===== config.mk =====
export PLATFORM = ihp-sg13g2
export DESIGN_NAME = sat_counter
export DESIGN_NICKNAME = d
export VERILOG_FILES = /design/src/rtl/sat_counter.sv
export SDC_FILE = /design/constraint.sdc
export NUM_CORES = 1
export LEC_CHECK = 0
export BUFFER_PORTS_ARGS = -buffer_cell sg13g2_buf_2
export CAP_MARGIN = 5
export CORE_AREA = 20 20 83 86
export CTS_CLUSTER_SIZE = 6
export DETAILED_ROUTE_END_ITERATION = 8
export DIE_AREA = 0 0 103 106
export MAX_ROUTING_LAYER = Metal4
export SLEW_MARGIN = 10
export SYNTH_ARGS = -nofsm -noshare
export SYNTH_HDL_FRONTEND = slang
export SYNTH_SLANG_ARGS = --single-unit

===== constraint.sdc =====
create_clock -name clk -period 1.55 [get_ports clk]
set_input_delay 0.155 -clock clk [delete_from_list [all_inputs] [get_ports clk]]
set_output_delay 0.155 -clock clk [all_outputs]
set_load 0.01 [all_outputs]

===== src/rtl/sat_counter.sv =====
// Saturating up-counter with synchronous clear; holds at all-ones instead of
// wrapping so a long run can never alias back to a small count.
module sat_counter #(
    parameter int CNT_W = 16
) (
    input  logic             clk,
    input  logic             rst_n,
    input  logic             clr,
    input  logic             inc,
    output logic [CNT_W-1:0] cnt
);

    always_ff @(posedge clk or negedge rst_n) begin
        if (!rst_n) begin
            cnt <= '0;
        end else if (clr) begin
            cnt <= '0;
        end else if (inc && (cnt != '1)) begin
            cnt <= cnt + 1'b1;
        end
    end

endmodule


==> results of run 1 <==
## critical path: stages (launching register included)
cell and delay [ns]:
dfrbpq_1 0.24, nand4_1 0.28, nor4_2 0.32, and3_1 0.21, mux2_1 0.16
## cell families after synthesis
kind of cell,Yosys count,synth area share (%)
flip-flops,16,53.5
AO/OA/AOI/OAI,20,12.7
AND/OR/NAND/NOR,45,29.8
buffers and inverters,7,2.72
multiplexers,1,1.24
## path summary, 6_finish.rpt
path	end	slack, ns	start	depth (start not counted)
setup / recovery	cnt[13]	0.23	cnt[3]	4
hold / removal	cnt[15]	0.12	clr	2
setup reg to reg	cnt[13]	0.23	cnt[3]	4
hold reg to reg	cnt[11]	0.32	cnt[11]	2
max in group asynchronous	cnt[6]	1.12	rst_n	2
min in group asynchronous	cnt[15]	0.14	rst_n	1
## final cells by class
type | instances | share of cell area, %
Multi-Input combinational cell | 66 | 37.5
Timing Repair Buffer | 24 | 12.2
Sequential cell | 16 | 45.8
Inverter | 6 | 1.91
Clock buffer | 5 | 2.65
## power by group
part	switching (W)	internal, W
logic	0.0000146	0.00000796
clock network	0.0000845	0.0000636
registers	0.00000338	0.000561
## layer usage
metal	wire length, microns	share of wire, %
Metal5	0	0
Metal2	1560	56
Metal3	1200	43
Metal4	20	0.72
## through the flow
step                area (sq um)  utilization (%)  total power [W]  hold WS (ns)  std cells
detailed placement          1670             44.2         0.000595         0.299        112
global placement            1670             44.2         0.000595         0.290        112
finish                      1710             45.4         0.000735         0.116        117
CTS                         1710             45.4         0.000742         0.107        117
floorplan                   1470                -         0.000579         0.252         89
global route                1710             45.4         0.000766        0.0976        117
## Yosys cell counts
cell type  number  area share [%]
a21oi_1        15             9.3
a221oi_1        1            0.99
and2_1          1            0.62
and3_1          2             1.7
and4_1          4             4.0
buf_1           1            0.50
dfrbpq_1       16              53
inv_1           6             2.2
mux2_1          1             1.2
nand2_1         4             2.0
nand3_1         5             3.1
nand4_1         3             2.2
nor2_1          6             3.0
nor2b_1         5             3.1
nor3_1         12             7.4
nor4_2          1             1.5
o21ai_1         4             2.5
or2_1           2             1.2
==> impl_metrics.csv, run 1 <==
group,metric,value,unit
run_status,status,"finished clean",
floorplanning,num_io_pins,20,
sta,max_slew.worst_pin.slew,0.325,ns
pwr,p_per_area,429,nW/um^2
sta,setup_tns,0,ns
global_route,gr-usage-all-layers,5.63,%
sta,finalSetupViolCount,0,
routing,drcViolationCount,0,
placed_design,numPortBuffers,19,
clock_network,root_buffer,"buf_2",
layout,multi_input_area,642,sq um
sta,period_share,85.0,%
sta,finalHoldViolations,0,
routing,ant_nets,0,
clock_network,clock_latency,0.18,ns
min_path,hp-class,"in2reg",
worst_setup_path,crit_fanout,6,
routing,detail_route.iter0.violations,28,
pwr,peakVddDrop,1.59,mV
logic_synthesis,synthesis.area,1470,sq um
layout,area_growth,16.8,%
routing,vias,709,
logic_synthesis,synth-seq-cells,16,
global_route,grt_max_degree,9,
placed_design,dp_hpwl,2180,microns
flow_run,drv_cap,0,
worst_setup_path,start_kind,"flip-flop",
sta,slew_viol_final,0,
sta,drv_fanout,0,
layout,final_cell_mix,"buf_2 (24), dfrbpq_1 (16), a21oi_1 (15), nor3_1 (12)",
layout,regMostFlops,"cnt",
routing,wl_per_cell,23.8,microns
layout,layout-drive-gt1-share,21.4,%
layout,reg.largest.list,"cnt x16",
floorplanning,die_x,103,microns
sta,rsz0062_at_grt,"false",
sta,relSlewSlack,87.0,%
floorplanning,taps,0,
sta,finalClockSkew,0.00341,ns
routing,wirelength,2780,microns
worst_setup_path,crit_path_end_kind,"flip-flop",
floorplanning,core,3770,sq um
worst_setup_path,cp.required,1.62,ns
floorplanning,die_y,106,microns
logic_synthesis,ys.warnings.count,1,
layout,layout_commonest_cell,"buf_2",
layout,seq_area,784,sq um
clock_network,clk_pin_slew,0.05,ns
layout,largest_reg_flops,16,
clock_network,cts_tree,"built",
worst_setup_path,cp_data_arrival_time,1.39,ns
global_route,grt_use_metal2,10.6,%
logic_synthesis,yosysSeqAreaShare,53.5,%
routing,first_pass_iters,4,
sta,fin_crit,1.32,ns
clock_network,cts_setup_buffers,0,
floorplanning,die_area,10900,sq um
global_route,grtUsagemetal4,0,%
clock_network,ctsHoldBuffers,0,
placed_design,gp_congestion,0.622,
global_route,metal3_usage,6.09,%
placed_design,place_ws,0.239,ns
global_route,antenna_found_initial,0,
sta,fmax,759,MHz
layout,fillers,234,
worst_setup_path,path_class,"reg2reg",
clock_network,cts_resized,0,
global_route,grt_overflow,0,
global_route,grt_pass1_vias,771,
floorplanning,fp-row-count,16,
logic_synthesis,synth_cell_types,18,
sta,worst_slack,0.233,ns
clock_network,clock-sinks,16,
clock_network,cts_made_buffers,5,
clock_network,htreeDepth,2,
layout,diodes,0,
clock_network,clock_path_buffers,2,
logic_synthesis,synthCells,89,
global_route,busiest_layer,"Metal2",
pwr,cellLeakagePower,134,nW
floorplanning,start_util,38.8,%
routing,routed_via_density,6.06,
logic_synthesis,syn_avg_cell_area,16.5,sq um
layout,fin_nets,123,
logic_synthesis,syn_nets,93,
global_route,grt_pass1_wl,4640,microns
(Power assumes the default switching activity.)
==> run 2: changes to the inputs <==
==> constraint.sdc (replaced) <==
create_clock -name clk -period 1.4 [get_ports clk]
set_input_delay 0.14 -clock clk [delete_from_list [all_inputs] [get_ports clk]]
set_output_delay 0.14 -clock clk [all_outputs]
set_load 0.01 [all_outputs]
==> run 2 against run 1 <==
Effect of this change:
- hold slack better by 0.020 ns
- total power up 11%
- clock power up 11%
- clock skew up 0.0022 ns
- non-clock buffer count up 1
- design area up 0.42%
- combinational power up 13%
- largest cell class unchanged
- largest power group unchanged
==> impl_metrics.csv, run 2 (synthesis gave the netlist of run 1 again) <==
group,metric,value,unit
layout,largest_reg_flops,16,
sta,finalClockSkew,0.00560,ns
floorplanning,core,3770,sq um
global_route,gr-usage-all-layers,5.56,%
sta,finalHoldViolations,0,
floorplanning,fp-row-count,16,
sta,finalSetupViolCount,0,
floorplanning,die_y,106,microns
run_status,status,"finished clean",
sta,slew_viol_final,0,
clock_network,cts_resized,0,
layout,diodes,0,
sta,rsz0062_at_grt,"false",
floorplanning,num_io_pins,20,
worst_setup_path,start_kind,"flip-flop",
sta,setup_tns,0,ns
worst_setup_path,cp.required,1.46,ns
floorplanning,start_util,38.8,%
worst_setup_path,cp_data_arrival_time,1.32,ns
worst_setup_path,worstReg2RegEnd,"cnt[13]",
min_path,hp-class,"in2async",
global_route,antenna_found_initial,0,
layout,area_growth,17.3,%
routing,drcViolationCount,0,
sta,worst_slack,0.139,ns
worst_setup_path,r2r-start,"cnt[9]",
sta,fmax,793,MHz
clock_network,cts_tree,"built",
placed_design,dp_hpwl,2280,microns
pwr,peakVddDrop,3.37,mV
global_route,grt_overflow,0,
pwr,p_per_area,474,nW/um^2
flow_run,drv_cap,0,
routing,ant_nets,0,
sta,max_slew.worst_pin.slew,0.353,ns
sta,drv_fanout,0,
floorplanning,taps,0,
layout,regMostFlops,"cnt",
clock_network,clk_pin_slew,0.05,ns
placed_design,numPortBuffers,19,
sta,period_share,90.1,%
clock_network,clock_latency,0.18,ns
floorplanning,die_area,10900,sq um
clock_network,cts_setup_buffers,0,
layout,final_cell_mix,"buf_2 (24), dfrbpq_1 (16), a21oi_1 (15), nor3_1 (12)",
routing,vias,764,
layout,layout_commonest_cell,"buf_2",
global_route,grt_max_degree,9,
worst_setup_path,r2r_cells,4,
clock_network,root_buffer,"buf_2",
layout,final_area,1720,sq um
placed_design,place_ws,0.164,ns
pwr,cellLeakagePower,136,nW
placed_design,gp_congestion,0.611,
worst_setup_path,path_class,"reg2reg",
routing,wl_per_cell,24.4,microns
clock_network,clock_path_buffers,2,
global_route,grt_pass1_wl,4540,microns
worst_setup_path,r2r_setup_slack,0.14,ns
placed_design,place_area,1670,sq um
worst_setup_path,crit_path_end_kind,"flip-flop",
routing,first_pass_iters,4,
floorplanning,die_x,103,microns
layout,fin_nets,124,
worst_setup_path,crit_fanout,7,
layout,reg.largest.list,"cnt x16",
routing,detail_route.iter0.violations,44,
clock_network,cts_made_buffers,5,
clock_network,htreeDepth,2,
clock_network,clock-sinks,16,
global_route,grt_pass1_vias,734,
sta,relSlewSlack,85.9,%
routing,routed_via_density,6.47,
layout,layout-drive-gt1-share,21.2,%
sta,fin_crit,1.26,ns
clock_network,ctsHoldBuffers,0,
routing,wirelength,2880,microns
[run 2: how the worst max path moves through the flow]
stage,from,to,cells after the start
after CTS,cnt[2],cnt[13],4
final,cnt[9],cnt[13],4
after floorplan,cnt[3],cnt[13],4
after global routing,cnt[9],cnt[13],4
after global placement,cnt[2],cnt[13],4
after detailed placement,cnt[2],cnt[13],4
[run 2: area by class of cell]
| cell class | count | area (sq um) |
|---|---|---|
| inverters | 6 | 32.7 |
| multi-input cells | 66 | 642 |
| clock buffers | 5 | 45.4 |
| fillers | 224 | 2050 |
| flip-flops and latches | 16 | 784 |
| repair buffers | 25 | 216 |
[run 2: layer usage]
metal / global-route usage (%) / wire length [microns]
Metal3: 5.73 / 1220
Metal2: 10.9 / 1600
Metal4: 0 / 66
Metal5: - / 0
[run 2: where the power goes]
| group | switching (W) | total [W] | internal, W |
|---|---|---|---|
| clock | 0.0000937 | 0.000164 | 0.0000705 |
| sequential | 0.00000418 | 0.000625 | 0.000620 |
| combinational | 0.0000171 | 0.0000256 | 0.00000853 |
| total | 0.000115 | 0.000814 | 0.000699 |
[run 2: worst max-delay path, stage by stage, from the launching register on]
cell and delay [ns]:
dfrbpq_1 0.25, nand3_1 0.19, nor4_2 0.30, and3_1 0.23, mux2_1 0.17
[run 2: stage by stage]
| step | util (%) | std cells | power [W] | hold slack, ns |
|---|---|---|---|---|
| floorplan | - | 89 | 0.000641 | 0.237 |
| global placement | 44.4 | 113 | 0.000658 | 0.297 |
| detailed placement | 44.4 | 113 | 0.000659 | 0.290 |
| CTS | 45.6 | 118 | 0.000820 | 0.126 |
| global route | 45.6 | 118 | 0.000842 | 0.119 |
| finish | 45.6 | 118 | 0.000814 | 0.136 |
